[src/rtl/uart_pkg.sv]
// Shared definitions for the configurable UART receiver.
//   PAR_NONE / PAR_ODD / PAR_EVEN : parity-mode selector values
//   rx_state_t                    : receiver FSM state encoding
//   clogb2                        : ceil(log2(value)), for sizing counters and pointers
package uart_pkg;

  localparam int PAR_NONE = 0;
  localparam int PAR_ODD  = 1;
  localparam int PAR_EVEN = 2;

  typedef enum logic [2:0] {
    ST_IDLE   = 3'd0,
    ST_START  = 3'd1,
    ST_DATA   = 3'd2,
    ST_PARITY = 3'd3,
    ST_STOP   = 3'd4,
    ST_BRK    = 3'd5
  } rx_state_t;

  function automatic int clogb2(input int value);
    int r;
    r = 0;
    while ((1 << r) < value) r++;
    return r;
  endfunction

endpackage

[src/rtl/uart_rx_fifo.sv]
// First-word fall-through FIFO for received frames.
//   clk, rst        : clock, synchronous active-high reset
//   push, wr_data   : write request and entry
//   pop             : read request (ignored while empty)
//   rd_data         : head entry, driven straight from storage
//   full, empty     : status from extended-pointer compare
// A push while full is accepted only if a pop happens in the same cycle.
module uart_rx_fifo
  import uart_pkg::*;
#(
  parameter int WIDTH = 10,
  parameter int DEPTH = 4
) (
  input  logic             clk,
  input  logic             rst,
  input  logic             push,
  input  logic [WIDTH-1:0] wr_data,
  input  logic             pop,
  output logic [WIDTH-1:0] rd_data,
  output logic             full,
  output logic             empty
);

  localparam int AW = clogb2(DEPTH);

  logic [AW:0]      r_wp;
  logic [AW:0]      r_rp;
  logic [WIDTH-1:0] r_mem [DEPTH];
  logic             w_do_pop;
  logic             w_do_push;

  assign empty     = (r_wp == r_rp);
  assign full      = (r_wp[AW] != r_rp[AW]) && (r_wp[AW-1:0] == r_rp[AW-1:0]);
  assign w_do_pop  = pop & ~empty;
  assign w_do_push = push & (~full | w_do_pop);
  assign rd_data   = r_mem[r_rp[AW-1:0]];

  always_ff @(posedge clk) begin
    if (rst) begin
      r_wp <= '0;
      r_rp <= '0;
      for (int i = 0; i < DEPTH; i++) r_mem[i] <= '0;
    end else begin
      if (w_do_push) begin
        r_mem[r_wp[AW-1:0]] <= wr_data;
        r_wp <= r_wp + 1'b1;
      end
      if (w_do_pop) r_rp <= r_rp + 1'b1;
    end
  end

endmodule

[src/rtl/uart_rx_cfg.sv]
// Configurable UART receiver with majority-vote sampling and an output FIFO.
//   clk, rst     : clock, synchronous active-high reset
//   rxd          : asynchronous serial input, idle high
//   rx_data      : FIFO head data, LSB = first received bit
//   parity_err   : head entry parity error (valid with rx_valid)
//   frame_err    : head entry stop-bit error (valid with rx_valid)
//   rx_valid     : FIFO not empty
//   rx_ready     : consumer accept, pops when rx_valid && rx_ready
//   overrun      : 1-cycle pulse, completed frame dropped because FIFO full
//   break_det    : 1-cycle pulse, break recognised
//   busy         : FSM not idle
//
// state     | meaning
// ----------+-------------------------------------------------------
// ST_IDLE   | line idle, waiting for a falling edge on rxd_s
// ST_START  | validating start bit (vote 1 = glitch, drop back)
// ST_DATA   | shifting in data bits, LSB first
// ST_PARITY | sampling the parity bit
// ST_STOP   | sampling stop bit(s), then push or declare break
// ST_BRK    | break seen, waiting for line to return high
module uart_rx_cfg
  import uart_pkg::*;
#(
  parameter int BASE_FREQ  = 100_000_000,
  parameter int UART_SPEED = 10_000_000,
  parameter int WORD_WIDTH = 8,
  parameter int PARITY     = 0,
  parameter int STOP_BITS  = 1,
  parameter int FIFO_DEPTH = 4
) (
  input  logic                  clk,
  input  logic                  rst,
  input  logic                  rxd,
  output logic [WORD_WIDTH-1:0] rx_data,
  output logic                  parity_err,
  output logic                  frame_err,
  output logic                  rx_valid,
  input  logic                  rx_ready,
  output logic                  overrun,
  output logic                  break_det,
  output logic                  busy
);

  localparam int DIV = BASE_FREQ / UART_SPEED;
  localparam int H   = DIV / 2;
  localparam int CW  = clogb2(DIV);
  localparam int EW  = WORD_WIDTH + 2;
  localparam logic [CW-1:0] C_HM1  = CW'(H - 1);
  localparam logic [CW-1:0] C_H    = CW'(H);
  localparam logic [CW-1:0] C_HP1  = CW'(H + 1);
  localparam logic [CW-1:0] C_LAST = CW'(DIV - 1);

  if (DIV < 4) begin : g_chk_div
    $error("uart_rx_cfg: BASE_FREQ/UART_SPEED must be at least 4");
  end
  if (WORD_WIDTH < 5 || WORD_WIDTH > 9) begin : g_chk_width
    $error("uart_rx_cfg: WORD_WIDTH must be 5..9");
  end
  if (PARITY < PAR_NONE || PARITY > PAR_EVEN) begin : g_chk_par
    $error("uart_rx_cfg: PARITY must be 0, 1 or 2");
  end
  if (STOP_BITS < 1 || STOP_BITS > 2) begin : g_chk_stop
    $error("uart_rx_cfg: STOP_BITS must be 1 or 2");
  end

  rx_state_t             r_state;
  logic                  r_rxd_m, r_rxd_s, r_rxd_d;
  logic [CW-1:0]         r_cnt;
  logic [1:0]            r_smp;
  logic [3:0]            r_bitcnt;
  logic                  r_stop_idx;
  logic [WORD_WIDTH-1:0] r_shift;
  logic                  r_perr, r_ferr, r_par_bit, r_stop_hi;
  logic                  r_push;
  logic [EW-1:0]         r_push_data;
  logic                  r_brk_pulse;
  logic                  r_overrun;

  logic                  w_fall, w_dec, w_vote;
  logic                  w_ferr_n, w_stop_hi_n, w_break;
  logic                  w_full, w_empty, w_pop;
  logic [EW-1:0]         w_head;

  assign w_fall = r_rxd_d & ~r_rxd_s;
  assign w_dec  = (r_state != ST_IDLE) && (r_cnt == C_HP1);
  // third sample is the live value at the decision count
  assign w_vote = (r_smp[0] & r_smp[1]) | (r_smp[0] & r_rxd_s) | (r_smp[1] & r_rxd_s);

  assign w_ferr_n    = r_ferr | ~w_vote;
  assign w_stop_hi_n = r_stop_hi | w_vote;
  // r_par_bit stays 0 without parity, so it never blocks break detection
  assign w_break     = (r_shift == '0) && !r_par_bit && !w_stop_hi_n;

  always_ff @(posedge clk) begin
    if (rst) begin
      r_rxd_m     <= 1'b1;
      r_rxd_s     <= 1'b1;
      r_rxd_d     <= 1'b1;
      r_state     <= ST_IDLE;
      r_cnt       <= '0;
      r_smp       <= '0;
      r_bitcnt    <= '0;
      r_stop_idx  <= 1'b0;
      r_shift     <= '0;
      r_perr      <= 1'b0;
      r_ferr      <= 1'b0;
      r_par_bit   <= 1'b0;
      r_stop_hi   <= 1'b0;
      r_push      <= 1'b0;
      r_push_data <= '0;
      r_brk_pulse <= 1'b0;
    end else begin
      r_rxd_m     <= rxd;
      r_rxd_s     <= r_rxd_m;
      r_rxd_d     <= r_rxd_s;
      r_push      <= 1'b0;
      r_brk_pulse <= 1'b0;

      if (r_state != ST_IDLE) r_cnt <= (r_cnt == C_LAST) ? '0 : r_cnt + CW'(1);
      if (r_cnt == C_HM1) r_smp[0] <= r_rxd_s;
      if (r_cnt == C_H)   r_smp[1] <= r_rxd_s;

      case (r_state)
        ST_IDLE: begin
          if (w_fall) begin
            r_state    <= ST_START;
            r_cnt      <= '0;
            r_bitcnt   <= '0;
            r_stop_idx <= 1'b0;
            r_perr     <= 1'b0;
            r_ferr     <= 1'b0;
            r_par_bit  <= 1'b0;
            r_stop_hi  <= 1'b0;
          end
        end
        ST_START: begin
          if (w_dec) begin
            if (w_vote) begin
              r_state <= ST_IDLE;
              r_cnt   <= '0;
            end else begin
              r_state <= ST_DATA;
            end
          end
        end
        ST_DATA: begin
          if (w_dec) begin
            r_shift <= {w_vote, r_shift[WORD_WIDTH-1:1]};
            if (r_bitcnt == 4'(WORD_WIDTH - 1)) begin
              r_state <= (PARITY != PAR_NONE) ? ST_PARITY : ST_STOP;
            end else begin
              r_bitcnt <= r_bitcnt + 4'd1;
            end
          end
        end
        ST_PARITY: begin
          if (w_dec) begin
            r_par_bit <= w_vote;
            r_perr    <= ((^r_shift) ^ w_vote) != (PARITY == PAR_ODD);
            r_state   <= ST_STOP;
          end
        end
        ST_STOP: begin
          if (w_dec) begin
            r_ferr    <= w_ferr_n;
            r_stop_hi <= w_stop_hi_n;
            if (r_stop_idx == 1'(STOP_BITS - 1)) begin
              // leave mid-stop-bit so the next start edge is not missed
              r_cnt <= '0;
              if (w_break) begin
                r_state     <= ST_BRK;
                r_brk_pulse <= 1'b1;
              end else begin
                r_state     <= ST_IDLE;
                r_push      <= 1'b1;
                r_push_data <= {w_ferr_n, r_perr, r_shift};
              end
            end else begin
              r_stop_idx <= 1'b1;
            end
          end
        end
        ST_BRK: begin
          if (r_rxd_s) begin
            r_state <= ST_IDLE;
            r_cnt   <= '0;
          end
        end
        default: begin
          r_state <= ST_IDLE;
          r_cnt   <= '0;
        end
      endcase
    end
  end

  assign w_pop = rx_ready & ~w_empty;

  always_ff @(posedge clk) begin
    if (rst) r_overrun <= 1'b0;
    else     r_overrun <= r_push & w_full & ~w_pop;
  end

  uart_rx_fifo #(
    .WIDTH (EW),
    .DEPTH (FIFO_DEPTH)
  ) u_fifo (
    .clk     (clk),
    .rst     (rst),
    .push    (r_push),
    .wr_data (r_push_data),
    .pop     (rx_ready),
    .rd_data (w_head),
    .full    (w_full),
    .empty   (w_empty)
  );

  assign rx_data    = w_head[WORD_WIDTH-1:0];
  assign parity_err = w_head[WORD_WIDTH];
  assign frame_err  = w_head[WORD_WIDTH+1];
  assign rx_valid   = ~w_empty;
  assign overrun    = r_overrun;
  assign break_det  = r_brk_pulse;
  assign busy       = (r_state != ST_IDLE);

endmodule

[config.mk]
export PLATFORM = ihp-sg13g2
export DESIGN_NAME = uart_rx_cfg
export DESIGN_NICKNAME = d
export VERILOG_FILES = /design/src/rtl/uart_pkg.sv /design/src/rtl/uart_rx_fifo.sv /design/src/rtl/uart_rx_cfg.sv
export SDC_FILE = /design/constraint.sdc
export NUM_CORES = 1
export LEC_CHECK = 0
export BUFFER_PORTS_ARGS = -buffer_cell sg13g2_buf_2
export CAP_MARGIN = 20
export CORE_MARGIN = 20
export CORE_UTILIZATION = 55
export CTS_CLUSTER_DIAMETER = 40
export DETAILED_ROUTE_END_ITERATION = 10
export PLACE_DENSITY = 0.82
export SYNTH_ARGS = -nofsm -noshare
export SYNTH_HDL_FRONTEND = slang
export SYNTH_SLANG_ARGS = --single-unit
[constraint.sdc]
create_clock -name clk -period 1.2 [get_ports clk]
set_input_delay 0.12 -clock clk [delete_from_list [all_inputs] [get_ports clk]]
set_output_delay 0.12 -clock clk [all_outputs]
set_load 0.005 [all_outputs]
[ihp-sg13g2_excerpts/config.mk]
# Some lines of ihp-sg13g2/config.mk
# The design's config.mk overrides what is set with ?=.
export DONT_USE_CELLS += \
sg13g2_lgcp_1 \
sg13g2_sighold \
sg13g2_slgcp_1 \
sg13g2_dfrbp_2
export CORE_MARGIN ?= 17.5
export PLACE_DENSITY ?= 0.65
export MIN_ROUTING_LAYER    ?= Metal2
export MAX_ROUTING_LAYER    ?= Metal5
[ihp-sg13g2_excerpts/tech.lef]
# Some lines of ihp-sg13g2/lef/sg13g2_tech.lef
LAYER Metal2
  TYPE ROUTING ;
  DIRECTION VERTICAL ;
  PITCH 0.48 ;
  WIDTH 0.20 ;
END Metal2
LAYER Metal3
  TYPE ROUTING ;
  DIRECTION HORIZONTAL ;
  PITCH 0.42 ;
  WIDTH 0.20 ;
END Metal3
LAYER Metal4
  TYPE ROUTING ;
  DIRECTION VERTICAL ;
  PITCH 0.48 ;
  WIDTH 0.20 ;
END Metal4
LAYER Metal5
  TYPE ROUTING ;
  DIRECTION HORIZONTAL ;
  PITCH 0.42 ;
  WIDTH 0.20 ;
END Metal5
# Some lines of ihp-sg13g2/lef/sg13g2_stdcell.lef
SITE CoreSite
  CLASS CORE ;
  SIZE 0.48 BY 3.78 ;
END CoreSite
[ihp-sg13g2_excerpts/setRC.tcl]
# Some lines of ihp-sg13g2/setRC.tcl
# Resistance in kohm and capacitance in pF, per um of wire. Final timing uses extracted values instead.
set_layer_rc -layer Metal2 -resistance 2.53519E-03 -capacitance 1.69121E-04
set_layer_rc -layer Metal3 -resistance 1.54329E-03 -capacitance 1.82832E-04
set_layer_rc -layer Metal4 -resistance 6.31424E-04 -capacitance 1.66454E-04
set_layer_rc -layer Metal5 -resistance 6.84051E-04 -capacitance 8.57431E-05
set_wire_rc -signal -resistance 2.07259E-03 -capacitance 1.73072E-04
set_wire_rc -clock -resistance 2.48603E-03 -capacitance 1.44812E-04
[ihp-sg13g2_excerpts/cells.lib]
/* An excerpt, not the whole library; the values are those that the flow read. It holds, for a
   selection of cell families, the type with the most instances after synthesis (run 1). It also
   covers part of the worst setup path after layout (run 1). Some of that path's arcs have their
   delay table, with only the index points near the path's slews and loads. Of an arc's conditions,
   only those that set its delay on the path are kept. Everything else is left out. */
/* ihp-sg13g2/lib/sg13g2_stdcell_typ_1p20V_25C.lib */
library (sg13g2_stdcell_typ_1p20V_25C) {
  delay_model : table_lookup;
  capacitive_load_unit (1,pf);
  leakage_power_unit : "1pW";
  time_unit : "1ns";
  voltage_unit : "1V";
  nom_temperature : 25;
  nom_voltage : 1.2;
  operating_conditions (sg13g2_stdcell_typ_1p20V_25C) {
    process : 1;
    temperature : 25;
    voltage : 1.2;
  }
  lu_table_template (TIMING_DELAY_7x7ds1) {
    variable_1 : input_net_transition;
    variable_2 : total_output_net_capacitance;
  }
  cell (sg13g2_a21oi_1) {
    area : 9.072;
    cell_leakage_power : 114.477;
    pin (Y) {
      direction : "output";
      function : "!((A1*A2)+B1)";
      max_capacitance : 0.3;
    }
    pin (A1) {
      direction : "input";
      capacitance : 0.00301392;
    }
    pin (A2) {
      direction : "input";
      capacitance : 0.00304949;
    }
    pin (B1) {
      direction : "input";
      capacitance : 0.00287829;
    }
  }
  cell (sg13g2_and4_2) {
    area : 16.3296;
    pin (X) {
      direction : "output";
      function : "(A*B*C*D)";
      max_capacitance : 0.6;
      timing () {
        related_pin : "D";
        timing_sense : positive_unate;
        timing_type : combinational;
        cell_rise (TIMING_DELAY_7x7ds1) {
          index_1 ("0.0186, 0.0966");
          index_2 ("0.001, 0.0468");
          values ( \
            "0.16799, 0.266941", \
            "0.1966, 0.295924" \
          );
        }
      }
    }
    pin (A) {
      direction : "input";
      capacitance : 0.00237367;
    }
    pin (B) {
      direction : "input";
      capacitance : 0.00249258;
    }
    pin (C) {
      direction : "input";
      capacitance : 0.00249039;
    }
    pin (D) {
      direction : "input";
      capacitance : 0.0024971;
    }
  }
  cell (sg13g2_dfrbpq_1) {
    area : 48.9888;
    cell_leakage_power : 510.516;
    pin (Q) {
      direction : "output";
      function : "IQ";
      max_capacitance : 0.3;
    }
    pin (CLK) {
      direction : "input";
      capacitance : 0.00276968;
    }
    pin (D) {
      direction : "input";
      capacitance : 0.00141962;
    }
    pin (RESET_B) {
      direction : "input";
      capacitance : 0.00508666;
    }
    ff (IQ,IQN) {
      clear : "RESET_B'";
      clocked_on : "CLK";
      next_state : "D";
    }
  }
  cell (sg13g2_dfrbpq_2) {
    area : 50.8032;
    pin (Q) {
      direction : "output";
      function : "IQ";
      max_capacitance : 0.6;
      timing () {
        related_pin : "CLK";
        timing_sense : non_unate;
        timing_type : rising_edge;
        cell_rise (TIMING_DELAY_7x7ds1) {
          index_1 ("0.0186, 0.0966, 0.174");
          index_2 ("0.001, 0.0468");
          values ( \
            "0.167479, 0.239245", \
            "0.205028, 0.276785", \
            "0.230715, 0.302456" \
          );
        }
      }
    }
    pin (CLK) {
      direction : "input";
      capacitance : 0.00277906;
    }
    pin (D) {
      direction : "input";
      capacitance : 0.00142328;
    }
    pin (RESET_B) {
      direction : "input";
      capacitance : 0.00513072;
    }
    ff (IQ,IQN) {
      clear : "RESET_B'";
      clocked_on : "CLK";
      next_state : "D";
    }
  }
  cell (sg13g2_nand2_1) {
    area : 7.2576;
    cell_leakage_power : 81.2456;
    pin (Y) {
      direction : "output";
      function : "!(A*B)";
      max_capacitance : 0.3;
    }
    pin (A) {
      direction : "input";
      capacitance : 0.00288593;
    }
    pin (B) {
      direction : "input";
      capacitance : 0.00297812;
    }
  }
  cell (sg13g2_nand3b_1) {
    area : 12.7008;
    pin (Y) {
      direction : "output";
      function : "!(!A_N*B*C)";
      max_capacitance : 0.3;
      timing () {
        related_pin : "B";
        timing_sense : negative_unate;
        timing_type : combinational;
        cell_fall (TIMING_DELAY_7x7ds1) {
          index_1 ("0.0186, 0.0966");
          index_2 ("0.001, 0.0234, 0.039");
          values ( \
            "0.0562315, 0.19242, 0.285745", \
            "0.0810279, 0.225939, 0.319727" \
          );
        }
      }
    }
    pin (A_N) {
      direction : "input";
      capacitance : 0.00222256;
    }
    pin (B) {
      direction : "input";
      capacitance : 0.00297309;
    }
    pin (C) {
      direction : "input";
      capacitance : 0.00298984;
    }
  }
  cell (sg13g2_nor2_1) {
    area : 7.2576;
    cell_leakage_power : 82.9235;
    pin (Y) {
      direction : "output";
      function : "!(A+B)";
      max_capacitance : 0.3;
    }
    pin (A) {
      direction : "input";
      capacitance : 0.00304068;
    }
    pin (B) {
      direction : "input";
      capacitance : 0.00291906;
    }
  }
  cell (sg13g2_nor2b_2) {
    area : 12.7008;
    pin (Y) {
      direction : "output";
      function : "!(A+!B_N)";
      max_capacitance : 0.6;
      timing () {
        related_pin : "A";
        timing_sense : negative_unate;
        timing_type : combinational;
        cell_fall (TIMING_DELAY_7x7ds1) {
          index_1 ("0.0186, 0.0966");
          index_2 ("0.001, 0.0468");
          values ( \
            "0.0200522, 0.0762119", \
            "0.0392955, 0.122412" \
          );
        }
      }
    }
    pin (A) {
      direction : "input";
      capacitance : 0.00567165;
    }
    pin (B_N) {
      direction : "input";
      capacitance : 0.00268047;
    }
  }
  cell (sg13g2_o21ai_1) {
    area : 9.072;
    cell_leakage_power : 126.64;
    pin (Y) {
      direction : "output";
      function : "!((A1+A2)*B1)";
      max_capacitance : 0.3;
      timing () {
        related_pin : "B1";
        timing_sense : negative_unate;
        timing_type : combinational;
        when : "(!A1 * A2)";
        cell_rise (TIMING_DELAY_7x7ds1) {
          index_1 ("0.0186, 0.0966");
          index_2 ("0.001, 0.0234");
          values ( \
            "0.0262113, 0.103863", \
            "0.049992, 0.147256" \
          );
        }
      }
    }
    pin (A1) {
      direction : "input";
      capacitance : 0.00337155;
    }
    pin (A2) {
      direction : "input";
      capacitance : 0.0033406;
    }
    pin (B1) {
      direction : "input";
      capacitance : 0.00320963;
    }
  }
  cell (sg13g2_xor2_1) {
    area : 14.5152;
    pin (X) {
      direction : "output";
      function : "(A^B)";
      max_capacitance : 0.3;
      timing () {
        related_pin : "B";
        timing_sense : positive_unate;
        timing_type : combinational;
        when : "!A";
        cell_rise (TIMING_DELAY_7x7ds1) {
          index_1 ("0.0186, 0.0966");
          index_2 ("0.001, 0.0234");
          values ( \
            "0.0748588, 0.203347", \
            "0.106176, 0.236836" \
          );
        }
      }
    }
    pin (A) {
      direction : "input";
      capacitance : 0.00574527;
    }
    pin (B) {
      direction : "input";
      capacitance : 0.00513561;
    }
  }
}
Word-level counts from Yosys, hierarchy flattened
Memories as Yosys holds them, arrays and structs flattened. A register that Yosys moved wholly into a read port is not among the register bits.
Index checks and enable logic that the tools add are counted.
Storage, ports and cells
  flip-flop bits (word level): 48
  memories: 1
  latch bits: 0
  RAM bits: 40
  ROM bits: 0
Memory list
  u_fifo.r_mem: words 4, width 10, read ports 1, clocked after Yosys merged registers in 1, write ports 4, RTL line uart_rx_fifo.sv:28  | logic [WIDTH-1:0] r_mem [DEPTH];
Cells by class
  multiplexer cells: 48
  $mul: 0
  add/subtract/negate cells: 4
  equality and inequality tests: 22
  bitwise operators: 23
  order comparisons: 0
  shift-type cells: 0
  reductions and logical operators: 22
  div/mod/pow operators: 0
Operator list (count)
  $mux 4: 11
  $mux 3: 9
  $pmux 4 s5: 1
  $ne 2x2->1 const B: 9
  $pmux 3 s6: 1
  $eq 4x3->1 const B: 4
  $mux 1: 15
  $mux 10: 1
  $pmux 1 s2: 5
  $reduce_or 10->1: 1
  $not 1->1: 9
  $add 4x1->4 const B: 2
  $and 1x1->1: 8
  $logic_not 8->1: 1
  $mux 2: 4
  $pmux 4 s2: 1
  $reduce_and 4->1: 2
  $reduce_and 8->1: 1
  $reduce_xor 8->1: 1
  $add 3x1->3 const B: 2
  $eq 3x2->1 const B: 2
  $eq 3x3->1 const B: 2
  $reduce_and 3->1: 2
  $reduce_bool 2->1: 3
  other kinds (14): 22

Longest topological paths before layout
Gate-level depths: netlist (run 1).
  depth in word-level cells: 10
  depth in mapped cells: 9

Hierarchy
A second synthesis (run 1) with hierarchy kept.
Second synthesis, totals
  cells, all modules: 464
  area, all modules: 8553.0 µm²
By module, submodules not included
  uart_rx_fifo: cells each 222, times used 1, seq. area each 2351.5 µm², area each 4467.1 µm²
  uart_rx_cfg: cells each 242, times used 1, seq. area each 2008.5 µm², area each 4085.9 µm²

Worst setup path after synthesis (run 1)
Ideal clock, no wire load.
  path kind: register -> register
  start: reg u_fifo.r_wp[0]
  end: mem u_fifo.r_mem[3][9]
  setup slack: 0.080 ns
  stages on the path, launching flop included: 10
  path buffers: 3
  library setup time: 0.127 ns
  arrival: 0.993 ns
  path through: dfrbpq_1 > buf_16 > xnor2_1 > and4_2 > nor2b_2 > nand3_1 > buf_4 > buf_16 > nand3b_1 > o21ai_1
RTL lines
  start, declared: RTL line uart_rx_fifo.sv:26  | logic [AW:0] r_wp;
  start signal, assigned: RTL line uart_rx_fifo.sv:46  | r_wp <= r_wp + 1'b1;
  end, declared: RTL line uart_rx_fifo.sv:28

Use of the excerpt's cells after synthesis (run 1)
Instances and area
  nand2_1: count 93, area 675.0 µm²
  dfrbpq_1: count 89, area 4360.0 µm²
  o21ai_1: count 41, area 372.0 µm²
  a21oi_1: count 40, area 362.9 µm²
  nor2_1: count 25, area 181.4 µm²
  nand3b_1: count 12, area 152.4 µm²
  xor2_1: count 4, area 58.1 µm²
  nor2b_2: count 3, area 38.1 µm²
  and4_2: count 1, area 16.3 µm²
  other types (30): count 181, area 2311.4 µm²
  total: count 489, area 8527.6 µm²

Cell delays on the worst setup path of the routed design (run 1)
Extracted parasitics: loads include the wires, and delays are computed at the effective capacitance, not at the whole load.
Start of the path
  path kind: register -> register
  launch clock arrival: 0.3416 ns
Arc by arc
  dfrbpq_2: pins CLK -> Q, edges rise -> rise, wire delay to the input 0.0000 ns, input transition 0.0352 ns, load 0.0162 pF, cell delay 0.1992 ns
  xor2_1: pins B -> X, edges rise -> rise, wire delay to the input 0.0003 ns, input transition 0.0458 ns, load 0.0062 pF, cell delay 0.1155 ns
  and4_2: pins D -> X, edges rise -> rise, wire delay to the input 0.0000 ns, input transition 0.0773 ns, load 0.0176 pF, cell delay 0.2253 ns
  nor2b_2: pins A -> Y, edges rise -> fall, wire delay to the input 0.0003 ns, input transition 0.0687 ns, load 0.0187 pF, cell delay 0.0607 ns
  nand3_1: pins B -> Y, edges fall -> rise, wire delay to the input 0.0002 ns, input transition 0.0450 ns, load 0.0147 pF, cell delay 0.0808 ns
  buf_8: pins A -> X, edges rise -> rise, wire delay to the input 0.0002 ns, input transition 0.0809 ns, load 0.0481 pF, cell delay 0.1044 ns
  buf_8: pins A -> X, edges rise -> rise, wire delay to the input 0.0008 ns, input transition 0.0382 ns, load 0.0385 pF, cell delay 0.0800 ns
  nand3b_1: pins B -> Y, edges rise -> fall, wire delay to the input 0.0005 ns, input transition 0.0322 ns, load 0.0073 pF, cell delay 0.0990 ns
  o21ai_1: pins B1 -> Y, edges fall -> rise, wire delay to the input 0.0001 ns, input transition 0.0853 ns, load 0.0040 pF, cell delay 0.0590 ns
At the end point
  arrival: 1.3679 ns
  data required time: 1.4129 ns
  setup slack: 0.0450 ns

==> run_summary.xml, run 1 <==
<?xml version="1.0" encoding="UTF-8"?>
<metrics>
  <group name="power">
    <metric name="net-switching-power" unit="mW">1.181</metric>
    <metric name="switching_share" unit="">0.1799</metric>
    <metric name="p_int" unit="mW">5.383</metric>
    <metric name="cellLeakagePower" unit="nW">370.5</metric>
    <metric name="pwr-share-seq" unit="">0.634</metric>
    <metric name="power.density" unit="nW/um^2">663.6</metric>
    <metric name="pwr-share-comb" unit="">0.097</metric>
    <metric name="max-vdd-ir-drop" unit="V">0.01185</metric>
    <metric name="power_frac_clock" unit="">0.270</metric>
  </group>
  <group name="critical_path">
    <metric name="cp.arrival" unit="ns">1.37</metric>
    <metric name="dominant_delay_contributor_by_cell_family_on_the_critical_path" unit="">simple AND/OR/NAND/NOR gates</metric>
    <metric name="worst_r2r_startpoint" unit="">u_fifo.r_wp[2]</metric>
    <metric name="crit_top_cell" unit="">sg13g2_buf_8</metric>
    <metric name="crit_type" unit="">reg2reg</metric>
    <metric name="rr_endpoint" unit="">u_fifo.r_mem[3][3]</metric>
    <metric name="critPathMaxFanout" unit="">8</metric>
    <metric name="worst_r2r_path_depth" unit="">8</metric>
    <metric name="cp_data_required_time" unit="ns">1.41</metric>
    <metric name="cp_num_cells" unit="">8</metric>
    <metric name="timing.critical_path.slowest_cell_delay" unit="ns">0.23</metric>
    <metric name="chain_of_cells_forming_the_critical_path" unit="">xor2_1 &gt; and4_2 &gt; nor2b_2 &gt; nand3_1 &gt; buf_8 &gt; buf_8 &gt; nand3b_1 &gt; o21ai_1</metric>
    <metric name="r2r_slack" unit="ns">0.04</metric>
    <metric name="worst_path_max_delay_cell" unit="">sg13g2_and4_2</metric>
    <metric name="timing.critical_path.from_type" unit="">flop</metric>
    <metric name="worst-path-buf-inv" unit="">2</metric>
    <metric name="setup_crit_end_kind" unit="">flop</metric>
  </group>
  <group name="route">
    <metric name="drtIter0Drc" unit="">233</metric>
    <metric name="wirelength" unit="mm">14.01</metric>
    <metric name="wire_per_inst" unit="um">21.75</metric>
    <metric name="drc" unit="">0</metric>
    <metric name="routed-via-count" unit="">3683</metric>
    <metric name="drt_first_pass_iters" unit="">4</metric>
    <metric name="ratio_of_routed_vias_to_standard_cells" unit="">5.719</metric>
    <metric name="remaining_number_of_nets_flagged_by_the_antenna_check_after_routing" unit="">0</metric>
  </group>
  <group name="synthesis">
    <metric name="synth.yosys.seq_area_share" unit="">0.5113</metric>
    <metric name="synth_top_area_share" unit="">0.5113</metric>
    <metric name="ys_top_cells_by_area" unit="">sg13g2_dfrbpq_1 51%, sg13g2_nand2_1 7.9%, sg13g2_mux4_1 4.5%</metric>
    <metric name="synthFlopType" unit="">sg13g2_dfrbpq_1</metric>
    <metric name="synth.largest_area_cell" unit="">sg13g2_dfrbpq_1</metric>
    <metric name="netlist_instances" unit="">489</metric>
    <metric name="synth.ff_latch_count" unit="">89</metric>
    <metric name="synth.avg_cell_area" unit="sq um">17.44</metric>
    <metric name="mappedNetlistArea" unit="sq um">8528</metric>
    <metric name="yosys_warnings" unit="">1</metric>
    <metric name="post_synth_num_cell_types" unit="">39</metric>
  </group>
  <group name="layout">
    <metric name="final-instance-count-excl-fill" unit="">644</metric>
    <metric name="finish.instance_area" unit="sq um">9892</metric>
    <metric name="final_layout_size_suffix_gt1_frac" unit="">0.1273</metric>
    <metric name="areaGrowthSynthToFinish" unit="%">16.00</metric>
    <metric name="area.sequential" unit="sq um">4378</metric>
    <metric name="filler_cell_count" unit="">733</metric>
    <metric name="nNetsFinal" unit="">643</metric>
    <metric name="diodes" unit="">0</metric>
    <metric name="multi_input_area" unit="sq um">3609</metric>
  </group>
  <group name="clock_tree">
    <metric name="numClockSinks" unit="">89</metric>
    <metric name="max-clock-path-buffers" unit="">2</metric>
    <metric name="cts_root_buffer" unit="">sg13g2_buf_4</metric>
    <metric name="cts_tree" unit="">done</metric>
    <metric name="cts_buffers" unit="">17</metric>
    <metric name="clk_pin_slew_worst_paths" unit="ns">0.04</metric>
    <metric name="clock_tree.htree_level_count" unit="">4</metric>
    <metric name="clock_latency" unit="ns">0.34</metric>
  </group>
  <group name="hold_path">
    <metric name="whs_path_cells" unit="">4</metric>
    <metric name="hold_path_startpoint" unit="">rx_ready</metric>
    <metric name="min_path_type" unit="">in2reg</metric>
    <metric name="whs_endpoint" unit="">overrun</metric>
  </group>
  <group name="placement">
    <metric name="hpwlAfterDp" unit="mm">10.52</metric>
    <metric name="portBuffers" unit="">17</metric>
    <metric name="place.gp.congestion" unit="">0.4531</metric>
    <metric name="cell_count_post_placement" unit="">612</metric>
    <metric name="dpl_worst_slack" unit="ns">0.02444</metric>
    <metric name="postPlaceCellArea" unit="sq um">9281</metric>
  </group>
  <group name="global_route">
    <metric name="grt_pass1_wl" unit="mm">22.10</metric>
    <metric name="grt_start_max_net_pins" unit="">17</metric>
    <metric name="number_of_global_route_vias_before_repair" unit="">3662</metric>
    <metric name="globalRouteOverflowTotal" unit="">0</metric>
    <metric name="grt_antenna_before_repair" unit="">0</metric>
    <metric name="gr-usage-all-layers" unit="">0.07113</metric>
  </group>
  <group name="timing">
    <metric name="final_hold_viol_count" unit="">0</metric>
    <metric name="setup_repair_after_global_routing_missed_its_margin" unit="">true</metric>
    <metric name="slew-limit-headroom" unit="">0.9189</metric>
    <metric name="min_period" unit="ns">1.155</metric>
    <metric name="worst_clock_skew" unit="ns">0.009071</metric>
    <metric name="period_share" unit="">0.9625</metric>
    <metric name="fanout_violations" unit="">1</metric>
    <metric name="slew_violations" unit="">0</metric>
    <metric name="finalSetupViolCount" unit="">0</metric>
    <metric name="max_freq" unit="MHz">865.8</metric>
    <metric name="tightest_slew" unit="ns">0.2032</metric>
    <metric name="fin_setup_tns" unit="ns">0</metric>
    <metric name="postLayoutSetupSlackWorst" unit="ns">0.04499</metric>
  </group>
  <group name="floorplanning">
    <metric name="die_height" unit="um">164.5</metric>
    <metric name="floorplan.die_area" unit="sq um">27070</metric>
    <metric name="top_level_ports" unit="">18</metric>
    <metric name="rows" unit="">32</metric>
    <metric name="die_width" unit="um">164.5</metric>
    <metric name="tapcell.inserted" unit="">0</metric>
    <metric name="start_util" unit="">0.5671</metric>
    <metric name="fp.coreArea" unit="sq um">15040</metric>
  </group>
  <group name="flow_run">
    <metric name="max_cap_violations" unit="">0</metric>
  </group>
  <group name="outcome">
    <metric name="failed_checks" unit="">fanout limit</metric>
    <metric name="run_status" unit="">finished with violations</metric>
  </group>
</metrics>
[worst min-delay path: stages]
cell,delay [ns]
sg13g2_buf_2,0.06
sg13g2_inv_1,0.03
sg13g2_and4_2,0.11
sg13g2_and2_1,0.07
[sequential cells by signal, summed over array words and instances, names as in the netlist, named ones only]
register / cells
u_fifo.r_mem: 40
r_push_data: 10
r_shift: 8
r_bitcnt: 4
r_cnt: 4
r_state: 3
u_fifo.r_rp: 3
u_fifo.r_wp: 3
r_smp: 2
break_det: 1
overrun: 1
r_ferr: 1
r_par_bit: 1
r_perr: 1
r_push: 1
r_rxd_d: 1
r_rxd_m: 1
r_rxd_s: 1
r_stop_hi: 1
[per-layer routing]
metal | vias up | track usage | wire length, um | share of wire
Metal5 | - | 0 | 40 | 0.0029
Metal4 | 4 | 0 | 568 | 0.041
Metal3 | 102 | 0.09898 | 5261 | 0.38
Metal2 | 1638 | 0.1971 | 8135 | 0.58
Metal1 | 1939 | - | - | -
[final cells by class]
| cell class | count | share of cell area |
|---|---|---|
| Sequential cell | 89 | 0.4426 |
| Inverter | 9 | 0.004952 |
| Clock inverter | 7 | 0.003852 |
| Multi-Input combinational cell | 354 | 0.3648 |
| Timing Repair Buffer | 79 | 0.07887 |
| Tie cell | 89 | 0.06530 |
| Clock buffer | 17 | 0.03962 |
[worst max-delay path by stage]
stage              startpoint            endpoint  slack, ns
3_3_place_gp   u_fifo.r_rp[0]  u_fifo.r_mem[3][4]       0.07
5_1_grt        u_fifo.r_wp[1]  u_fifo.r_mem[3][5]      -0.03
2_1_floorplan  u_fifo.r_wp[0]  u_fifo.r_mem[3][9]       0.08
3_5_place_dp   u_fifo.r_rp[1]  u_fifo.r_mem[3][2]       0.02
4_1_cts        u_fifo.r_rp[1]  u_fifo.r_mem[3][1]      0.008
6_report       u_fifo.r_wp[2]  u_fifo.r_mem[3][3]       0.04
[power by group through the flow]
stage               Combinational, mW  Clock [mW]  Sequential (mW)
finish                          0.635        1.77             4.16
global route                    0.711        1.92             4.16
CTS                             0.606        1.81             4.14
detailed placement              0.598           0             4.19
global placement                0.579           0             4.18
floorplan                       0.560           0             4.14
[what timing repair did]
item	4_1_cts	5_1_grt
setup endpoints to repair	8	51
endpoints found under the hold margin	2	0
setup buffers	0	6
resized for setup	4	20
hold buffers	2	0
pin swaps	0	14
cloned	0	0
[synth_stat cells, types with 3 or more instances]
library cell     instances
sg13g2_and3_1            3
sg13g2_nand2b_1         28
sg13g2_nor4_1            4
sg13g2_nand2_1          93
sg13g2_nor3_1           10
sg13g2_mux2_1            4
sg13g2_or2_1            11
sg13g2_a22oi_1           3
sg13g2_mux4_1           10
sg13g2_buf_8             6
sg13g2_o21ai_1          41
sg13g2_buf_4            10
sg13g2_nand3_1          10
sg13g2_nor2b_2           3
sg13g2_xnor2_1          12
sg13g2_buf_2             5
sg13g2_buf_1            13
sg13g2_a21oi_1          40
sg13g2_xor2_1            4
sg13g2_a21o_1            6
sg13g2_nor2_1           25
sg13g2_nor2_2            3
sg13g2_nand3b_1         12
sg13g2_and2_1            6
sg13g2_nor2b_1          11
sg13g2_dfrbpq_1         89
sg13g2_inv_1             9
[cell usage in the layout, fill, tap and decap left out, types with 6 or more instances in the layout]
master and n:
sg13g2_buf_8 21, sg13g2_xnor2_1 12, sg13g2_tiehi 89, sg13g2_a21o_1 6
sg13g2_dfrbpq_1 79, sg13g2_inv_1 16, sg13g2_dfrbpq_2 10, sg13g2_o21ai_1 41
sg13g2_nand2b_1 27, sg13g2_nand3b_1 12, sg13g2_nor2b_1 10, sg13g2_nand2_1 93
sg13g2_mux4_1 10, sg13g2_nor2_1 24, sg13g2_buf_2 26, sg13g2_and2_1 6
sg13g2_nand3_1 10, sg13g2_a21oi_1 40, sg13g2_buf_1 42, sg13g2_or2_1 11
sg13g2_nor3_1 10
[per-stage QoR]
stage                     hold slack [ns]  power [mW]    util
after floorplan                    0.2252       4.697       -
after global placement             0.2622       4.760  0.6172
after detailed placement           0.2684       4.784  0.6172
after CTS                         0.05218       6.557  0.6491
after global routing              0.05506       6.800  0.6578
final                             0.07555       6.564  0.6578
[cell families (layout without fill, tap and decap cells)]
family,count (synthesis),after routing,share of synthesized area
AOI/OAI and AO/OA,94,94,0.1057
muxes,14,14,0.05319
and+or+nand+nor,230,230,0.2353
xor gates and xnor gates,16,16,0.02723
other,1,89,0.0008511
DFF,89,89,0.5113
buffers and inverters,45,112,0.06638
No activity file was read; power rests on OpenSTA's default activity.
==> run 2, diff against run 1 <==
PLACE_DENSITY = 0.75   (was 0.82)
==> run 2 against run 1 <==
Die area unchanged. Highest routed layer is now Metal4. The run still ends with fanout limit unresolved. Global-route usage barely moved. Utilization is 0.42 points higher. Final cell count grew 0.93%. Clock power about the same. First-iteration DRC count fell by 9.0%. Non-clock buffer count increased by 6. Setup slack lost 0.014 ns. Wire length fell by 2.3%. Sequential power about the same. Design area up 0.64%. Critical endpoint is now rx_valid. Critical path depth shrank 3.
==> run_summary.xml, run 2 (synthesis results as in run 1) <==
<?xml version="1.0" encoding="UTF-8"?>
<metrics>
  <group name="outcome">
    <metric name="run_status" unit="">finished with violations</metric>
    <metric name="failed_checks" unit="">fanout limit</metric>
  </group>
  <group name="power">
    <metric name="switching_share" unit="">0.1778</metric>
    <metric name="power.density" unit="nW/um^2">656.9</metric>
    <metric name="p_int" unit="mW">5.377</metric>
    <metric name="net-switching-power" unit="mW">1.163</metric>
    <metric name="max-vdd-ir-drop" unit="V">0.01621</metric>
    <metric name="design_power_total" unit="mW">6.540</metric>
    <metric name="cellLeakagePower" unit="nW">367.3</metric>
    <metric name="pwr-share-comb" unit="">0.097</metric>
    <metric name="power_frac_clock" unit="">0.270</metric>
    <metric name="pwr-share-seq" unit="">0.633</metric>
  </group>
  <group name="layout">
    <metric name="areaGrowthSynthToFinish" unit="%">16.74</metric>
    <metric name="top_register" unit="">u_fifo.r_mem</metric>
    <metric name="post-route-util" unit="">0.6620</metric>
    <metric name="biggestRegsByFlops" unit="">u_fifo.r_mem x40, r_push_data x10, r_shift x8</metric>
    <metric name="flip_flop_count_of_the_largest_register_all_copies_and_words_added" unit="">40</metric>
    <metric name="final_layout_size_suffix_gt1_frac" unit="">0.1277</metric>
    <metric name="nNetsFinal" unit="">649</metric>
    <metric name="mostFrequentLayoutCells" unit="">92 x sg13g2_nand2_1, 89 x sg13g2_tiehi, 83 x sg13g2_dfrbpq_1</metric>
    <metric name="diodes" unit="">0</metric>
    <metric name="mostFrequentLayoutCell" unit="">sg13g2_nand2_1</metric>
    <metric name="filler_cell_count" unit="">734</metric>
  </group>
  <group name="clock_tree">
    <metric name="cts_buffers" unit="">17</metric>
    <metric name="cts_tree" unit="">done</metric>
    <metric name="numClockSinks" unit="">89</metric>
    <metric name="clock_latency" unit="ns">0.33</metric>
    <metric name="clk_pin_slew_worst_paths" unit="ns">0.03</metric>
    <metric name="max-clock-path-buffers" unit="">2</metric>
    <metric name="cts_root_buffer" unit="">sg13g2_buf_4</metric>
    <metric name="clock_tree.htree_level_count" unit="">4</metric>
  </group>
  <group name="flow_run">
    <metric name="max_cap_violations" unit="">0</metric>
  </group>
  <group name="timing">
    <metric name="setup_repair_after_global_routing_missed_its_margin" unit="">true</metric>
    <metric name="finalSetupViolCount" unit="">0</metric>
    <metric name="min_period" unit="ns">1.169</metric>
    <metric name="worst_clock_skew" unit="ns">0.004245</metric>
    <metric name="slew-limit-headroom" unit="">0.9196</metric>
    <metric name="max_freq" unit="MHz">855.4</metric>
    <metric name="worst_hold_slack" unit="ns">0.1035</metric>
    <metric name="period_share" unit="">0.9743</metric>
    <metric name="tightest_slew" unit="ns">0.2017</metric>
    <metric name="slew_violations" unit="">0</metric>
    <metric name="fanout_violations" unit="">1</metric>
    <metric name="final_hold_viol_count" unit="">0</metric>
  </group>
  <group name="placement">
    <metric name="place.gp.congestion" unit="">0.4533</metric>
    <metric name="hpwlAfterDp" unit="mm">10.34</metric>
    <metric name="portBuffers" unit="">17</metric>
  </group>
  <group name="route">
    <metric name="wirelength" unit="mm">13.69</metric>
    <metric name="ratio_of_routed_vias_to_standard_cells" unit="">5.660</metric>
    <metric name="drc" unit="">0</metric>
    <metric name="routed-via-count" unit="">3679</metric>
    <metric name="remaining_number_of_nets_flagged_by_the_antenna_check_after_routing" unit="">0</metric>
    <metric name="drtIter0Drc" unit="">212</metric>
    <metric name="wire_per_inst" unit="um">21.06</metric>
    <metric name="drt_first_pass_iters" unit="">4</metric>
  </group>
  <group name="critical_path">
    <metric name="crit_type" unit="">reg2out</metric>
    <metric name="cp.arrival" unit="ns">1.05</metric>
    <metric name="setup_crit_end_kind" unit="">output pin</metric>
    <metric name="cp_data_required_time" unit="ns">1.08</metric>
    <metric name="worst_r2r_path_depth" unit="">8</metric>
    <metric name="timing.critical_path.from_type" unit="">flop</metric>
    <metric name="critPathMaxFanout" unit="">3</metric>
  </group>
  <group name="global_route">
    <metric name="globalRouteOverflowTotal" unit="">0</metric>
    <metric name="grt_pass1_wl" unit="mm">22.22</metric>
    <metric name="gr-usage-all-layers" unit="">0.07094</metric>
    <metric name="grt_antenna_before_repair" unit="">0</metric>
    <metric name="grt_start_max_net_pins" unit="">17</metric>
    <metric name="number_of_global_route_vias_before_repair" unit="">3688</metric>
  </group>
  <group name="floorplanning">
    <metric name="tapcell.inserted" unit="">0</metric>
    <metric name="die_width" unit="um">164.5</metric>
    <metric name="fp.coreArea" unit="sq um">15040</metric>
    <metric name="start_util" unit="">0.5671</metric>
    <metric name="die_height" unit="um">164.5</metric>
    <metric name="floorplan.die_area" unit="sq um">27070</metric>
    <metric name="top_level_ports" unit="">18</metric>
    <metric name="rows" unit="">32</metric>
  </group>
  <group name="hold_path">
    <metric name="whs_path_cells" unit="">4</metric>
    <metric name="min_path_type" unit="">in2reg</metric>
  </group>
</metrics>
## run 2: changes by cell type in the layout (fill, tap and decap cells not counted), sizes merged
| cell | delta |
|---|---|
| buf | +6 |
## run 2: metrics by stage
stage | instances | setup WS (ns) | area, sq um | setup TNS (ns)
after floorplan | 577 | 0.08039 | 9166 | 0
after global placement | 616 | 0.08803 | 9313 | 0
after detailed placement | 616 | 0.007415 | 9313 | 0
after CTS | 642 | 0.01045 | 9787 | 0
after global routing | 650 | -0.05575 | 9956 | -0.1487
final | 650 | 0.03090 | 9956 | 0
## run 2: worst paths after layout
check                 startpoint                 end  slack (ns)
hold reg to reg      r_bitcnt[3]         r_bitcnt[3]        0.28
setup / recovery  u_fifo.r_rp[1]            rx_valid        0.03
hold / removal          rx_ready      u_fifo.r_rp[0]        0.10
setup reg to reg  u_fifo.r_rp[1]  u_fifo.r_mem[3][5]        0.04
## run 2: power groups by stage
stage | registers, mW | logic (mW) | clock network (mW)
global placement | 4.18 | 0.595 | 0
finish | 4.14 | 0.635 | 1.76
detailed placement | 4.18 | 0.612 | 0
CTS | 4.13 | 0.618 | 1.81
global route | 4.14 | 0.702 | 1.93
floorplan | 4.14 | 0.560 | 0
## run 2: per-layer routing
| layer | vias to the layer above | share of wire | GRT usage | wire [um] |
|---|---|---|---|---|
| Metal1 | 1949 | - | - | - |
| Metal5 | - | 0 | 0 | 0 |
| Metal4 | 0 | 0.031 | 0 | 420 |
| Metal3 | 79 | 0.41 | 0.1080 | 5632 |
| Metal2 | 1651 | 0.56 | 0.1845 | 7637 |
## run 2: layout make-up
type | instances | area, sq um | area share
clock buffers | 17 | 391.9 | 0.03937
clock inverters | 7 | 38.10 | 0.003827
inverters | 9 | 48.99 | 0.004921
multi-input cells | 354 | 3629 | 0.3645
flip-flops and latches | 89 | 4371 | 0.4390
tie cells | 89 | 645.9 | 0.06488
repair buffers | 85 | 831.0 | 0.08347
## run 2: timing repair
item | 4_1_cts | 5_1_grt
pin swaps | 2 | 10
resized for setup | 2 | 24
hold endpoints to repair | 2 | 0
setup buffers | 0 | 8
hold buffers | 2 | 0
endpoints found under the setup margin | 11 | 49
## run 2: worst max-delay path, cell delays in order, from the launching register on
cell and delay (ns):
sg13g2_dfrbpq_2 0.20, sg13g2_xnor2_1 0.12, sg13g2_buf_1 0.10, sg13g2_buf_1 0.07, sg13g2_nand3b_1 0.11, sg13g2_buf_2 0.11
==> run 3, diff against run 2 <==
ABC_AREA = 1   (was default)
==> run 3 against run 2 <==
Sequential power hardly changed. Sequential share of layout area decreased by 0.24 points. Setup slack improved by 0.0011 ns. Flip-flop and latch count is the same. Largest cell class unchanged. Combinational power shrank 3%. Synthesized cell count grew 7.6%. Critical endpoint is now r_perr. Non-clock buffer count grew 13. The flow still finishes with violations (fanout limit). Via count rose by 11%. Critical path depth is 3 higher.
==> run_summary.xml, run 3 <==
<?xml version="1.0" encoding="UTF-8"?>
<metrics>
  <group name="floorplanning">
    <metric name="floorplan.die_area" unit="sq um">25990</metric>
    <metric name="die_width" unit="um">161.2</metric>
    <metric name="fp.coreArea" unit="sq um">14170</metric>
    <metric name="top_level_ports" unit="">18</metric>
    <metric name="rows" unit="">31</metric>
    <metric name="tapcell.inserted" unit="">0</metric>
    <metric name="start_util" unit="">0.5700</metric>
    <metric name="die_height" unit="um">161.2</metric>
  </group>
  <group name="route">
    <metric name="remaining_number_of_nets_flagged_by_the_antenna_check_after_routing" unit="">0</metric>
    <metric name="detailroute.wirelength.metal3" unit="mm">5.781</metric>
    <metric name="drtIter0Drc" unit="">288</metric>
    <metric name="drt-metal2-wl" unit="mm">7.917</metric>
    <metric name="wire_per_inst" unit="um">20.28</metric>
    <metric name="metal4RoutedLength" unit="um">668</metric>
    <metric name="drt_first_pass_iters" unit="">4</metric>
    <metric name="ratio_of_routed_vias_to_standard_cells" unit="">5.735</metric>
    <metric name="drc" unit="">0</metric>
    <metric name="wirelength" unit="mm">14.38</metric>
    <metric name="routed-via-count" unit="">4066</metric>
  </group>
  <group name="layout">
    <metric name="multi_input_area" unit="sq um">3170</metric>
    <metric name="finish.instance_area" unit="sq um">10020</metric>
    <metric name="area.sequential" unit="sq um">4375</metric>
    <metric name="final_layout_size_suffix_gt1_frac" unit="">0.1467</metric>
    <metric name="flip_flop_count_of_the_largest_register_all_copies_and_words_added" unit="">40</metric>
    <metric name="post-route-util" unit="">0.7069</metric>
    <metric name="mostFrequentLayoutCell" unit="">sg13g2_tiehi</metric>
    <metric name="diodes" unit="">0</metric>
    <metric name="nNetsFinal" unit="">708</metric>
    <metric name="top_register" unit="">u_fifo.r_mem</metric>
    <metric name="mostFrequentLayoutCells" unit="">89 x sg13g2_tiehi, 81 x sg13g2_dfrbpq_1, 67 x sg13g2_nand2_1</metric>
    <metric name="filler_cell_count" unit="">663</metric>
    <metric name="biggestRegsByFlops" unit="">u_fifo.r_mem x40, r_push_data x10, r_shift x8</metric>
    <metric name="areaGrowthSynthToFinish" unit="%">24.01</metric>
  </group>
  <group name="clock_tree">
    <metric name="clk_pin_slew_worst_paths" unit="ns">0.04</metric>
    <metric name="clock_tree.htree_level_count" unit="">4</metric>
    <metric name="cts_root_buffer" unit="">sg13g2_buf_4</metric>
    <metric name="clock_latency" unit="ns">0.34</metric>
    <metric name="numClockSinks" unit="">89</metric>
    <metric name="max-clock-path-buffers" unit="">2</metric>
    <metric name="cts_buffers" unit="">17</metric>
    <metric name="cts_tree" unit="">done</metric>
  </group>
  <group name="placement">
    <metric name="place.gp.congestion" unit="">0.4656</metric>
    <metric name="hpwlAfterDp" unit="mm">10.83</metric>
    <metric name="postPlaceCellArea" unit="sq um">9210</metric>
    <metric name="portBuffers" unit="">17</metric>
  </group>
  <group name="global_route">
    <metric name="number_of_global_route_vias_before_repair" unit="">3907</metric>
    <metric name="grt_pass1_wl" unit="mm">22.85</metric>
    <metric name="gr-usage-all-layers" unit="">0.07485</metric>
    <metric name="grt_antenna_before_repair" unit="">0</metric>
    <metric name="grt_start_max_net_pins" unit="">17</metric>
    <metric name="globalRouteOverflowTotal" unit="">0</metric>
  </group>
  <group name="timing">
    <metric name="tightest_slew" unit="ns">0.2559</metric>
    <metric name="final_hold_viol_count" unit="">0</metric>
    <metric name="fin_setup_tns" unit="ns">0</metric>
    <metric name="min_period" unit="ns">1.168</metric>
    <metric name="max_freq" unit="MHz">856.2</metric>
    <metric name="worst_clock_skew" unit="ns">0.006637</metric>
    <metric name="fanout_violations" unit="">1</metric>
    <metric name="setup_repair_after_global_routing_missed_its_margin" unit="">true</metric>
    <metric name="slew_violations" unit="">0</metric>
    <metric name="period_share" unit="">0.9733</metric>
    <metric name="finalSetupViolCount" unit="">0</metric>
    <metric name="slew-limit-headroom" unit="">0.8979</metric>
  </group>
  <group name="critical_path">
    <metric name="r2r_slack" unit="ns">0.03</metric>
    <metric name="rr_endpoint" unit="">r_perr</metric>
    <metric name="timing.critical_path.from" unit="">r_cnt[2]</metric>
    <metric name="cp.arrival" unit="ns">1.38</metric>
    <metric name="crit_type" unit="">reg2reg</metric>
    <metric name="worst_r2r_path_depth" unit="">8</metric>
    <metric name="timing.critical_path.from_type" unit="">flop</metric>
    <metric name="critPathMaxFanout" unit="">4</metric>
    <metric name="worst_r2r_startpoint" unit="">r_cnt[2]</metric>
    <metric name="setup_crit_end_kind" unit="">flop</metric>
    <metric name="cp_data_required_time" unit="ns">1.42</metric>
  </group>
  <group name="outcome">
    <metric name="failed_checks" unit="">fanout limit</metric>
    <metric name="run_status" unit="">finished with violations</metric>
  </group>
  <group name="power">
    <metric name="max-vdd-ir-drop" unit="V">0.009468</metric>
    <metric name="design_power_total" unit="mW">6.506</metric>
    <metric name="power.density" unit="nW/um^2">649.4</metric>
    <metric name="cellLeakagePower" unit="nW">315.8</metric>
  </group>
  <group name="synthesis">
    <metric name="mappedNetlistArea" unit="sq um">8080</metric>
    <metric name="synth.largest_area_cell" unit="">sg13g2_dfrbpq_1</metric>
    <metric name="synth.avg_cell_area" unit="sq um">15.36</metric>
    <metric name="netlist_instances" unit="">526</metric>
    <metric name="synth.ff_latch_count" unit="">89</metric>
    <metric name="post_synth_num_cell_types" unit="">28</metric>
    <metric name="synth.yosys.seq_area_share" unit="">0.5397</metric>
    <metric name="netlist_top_cells_count" unit="">89 x sg13g2_dfrbpq_1, 74 x sg13g2_nand2_1, 62 x sg13g2_o21ai_1, 60 x sg13g2_inv_1, 59 x sg13g2_a21oi_1</metric>
    <metric name="yosys.cell_count.top_type" unit="">sg13g2_dfrbpq_1</metric>
    <metric name="ys_top_cells_by_area" unit="">sg13g2_dfrbpq_1 54%, sg13g2_o21ai_1 7.0%, sg13g2_nand2_1 6.6%</metric>
    <metric name="synthFlopType" unit="">sg13g2_dfrbpq_1</metric>
    <metric name="synth_top_area_share" unit="">0.5397</metric>
    <metric name="yosys_warnings" unit="">1</metric>
  </group>
  <group name="hold_path">
    <metric name="whs_path_cells" unit="">3</metric>
    <metric name="min_path_type" unit="">in2reg</metric>
    <metric name="whs_endpoint" unit="">u_fifo.r_rp[0]</metric>
    <metric name="hold_path_startpoint" unit="">rx_ready</metric>
  </group>
  <group name="flow_run">
    <metric name="max_cap_violations" unit="">0</metric>
  </group>
</metrics>
## run 3: cell types whose count changed in the layout (fill, tap and decap cells not counted), sizes merged, moves of 11 or more
cell and change:
nand3 +38, inv +55, nand2 -16, buf +13, nand2b -23, o21ai +21
a21oi +17, or2 -11
## run 3: worst max-delay path by stage
stage	to	slack, ns	cells past startpoint
3_5_place_dp	u_fifo.r_mem[3][4]	-0.03	9
5_1_grt	r_push_data[6]	-0.05	8
3_3_place_gp	r_shift[5]	0.05	8
4_1_cts	r_bitcnt[2]	0.003	10
6_report	r_perr	0.03	8
2_1_floorplan	u_fifo.r_mem[3][0]	0.15	10
## run 3: metal layers
metal,share of wire,global-route usage
Metal2,0.55,0.1981
Metal3,0.40,0.1108
Metal4,0.046,0.001227
Metal5,0.00097,0
## run 3: kinds of logic (layout without fill, tap and decap cells)
group | count (synthesis) | after routing | share of synthesized area
other | 1 | 89 | 0.0008983
DFF | 89 | 89 | 0.5397
and+or+nand+nor | 201 | 201 | 0.2102
AOI/OAI and AO/OA | 132 | 132 | 0.1511
xor gates and xnor gates | 12 | 12 | 0.02156
buffers and inverters | 91 | 186 | 0.07658
## run 3: final cells by class
type,instances,share of cell area
inverters,64,0.03767
multi-input cells,345,0.3164
clock inverters,7,0.003803
flip-flops and latches,89,0.4366
clock buffers,17,0.03912
tie cells,89,0.06447
repair buffers,98,0.1020
## run 3: timing repair
item / 4_1_cts / 5_1_grt
endpoints found under the setup margin: 18 / 77
hold buffers: 2 / 0
resized for setup: 9 / 40
endpoints found under the hold margin: 4 / 0
setup buffers: 0 / 22
pin swaps: 0 / 16
## run 3: where the power goes
| part | internal [mW] | switching [mW] |
|---|---|---|
| logic | 0.217 | 0.402 |
| clock network | 1.02 | 0.738 |
| registers | 4.08 | 0.0468 |
| total | 5.32 | 1.19 |
## run 3: per-stage QoR
| stage | setup WS [ns] | hold WS, ns | std cells |
|---|---|---|---|
| global placement | 0.04893 | 0.2625 | 661 |
| detailed placement | -0.02787 | 0.2732 | 661 |
| floorplan | 0.1512 | 0.2168 | 614 |
| global route | -0.05185 | 0.01337 | 709 |
| finish | 0.03200 | 0.03099 | 709 |
| CTS | 0.003062 | 0.007082 | 687 |
## run 3: critical path: stages, from the launching register on
cell             delay [ns]
sg13g2_dfrbpq_2        0.20
sg13g2_inv_4           0.03
sg13g2_nor2_2          0.08
sg13g2_nand3_1         0.16
sg13g2_buf_2           0.15
sg13g2_nor3_1          0.22
sg13g2_nor2_1          0.10
sg13g2_nand2_1         0.05
sg13g2_a21oi_1         0.06
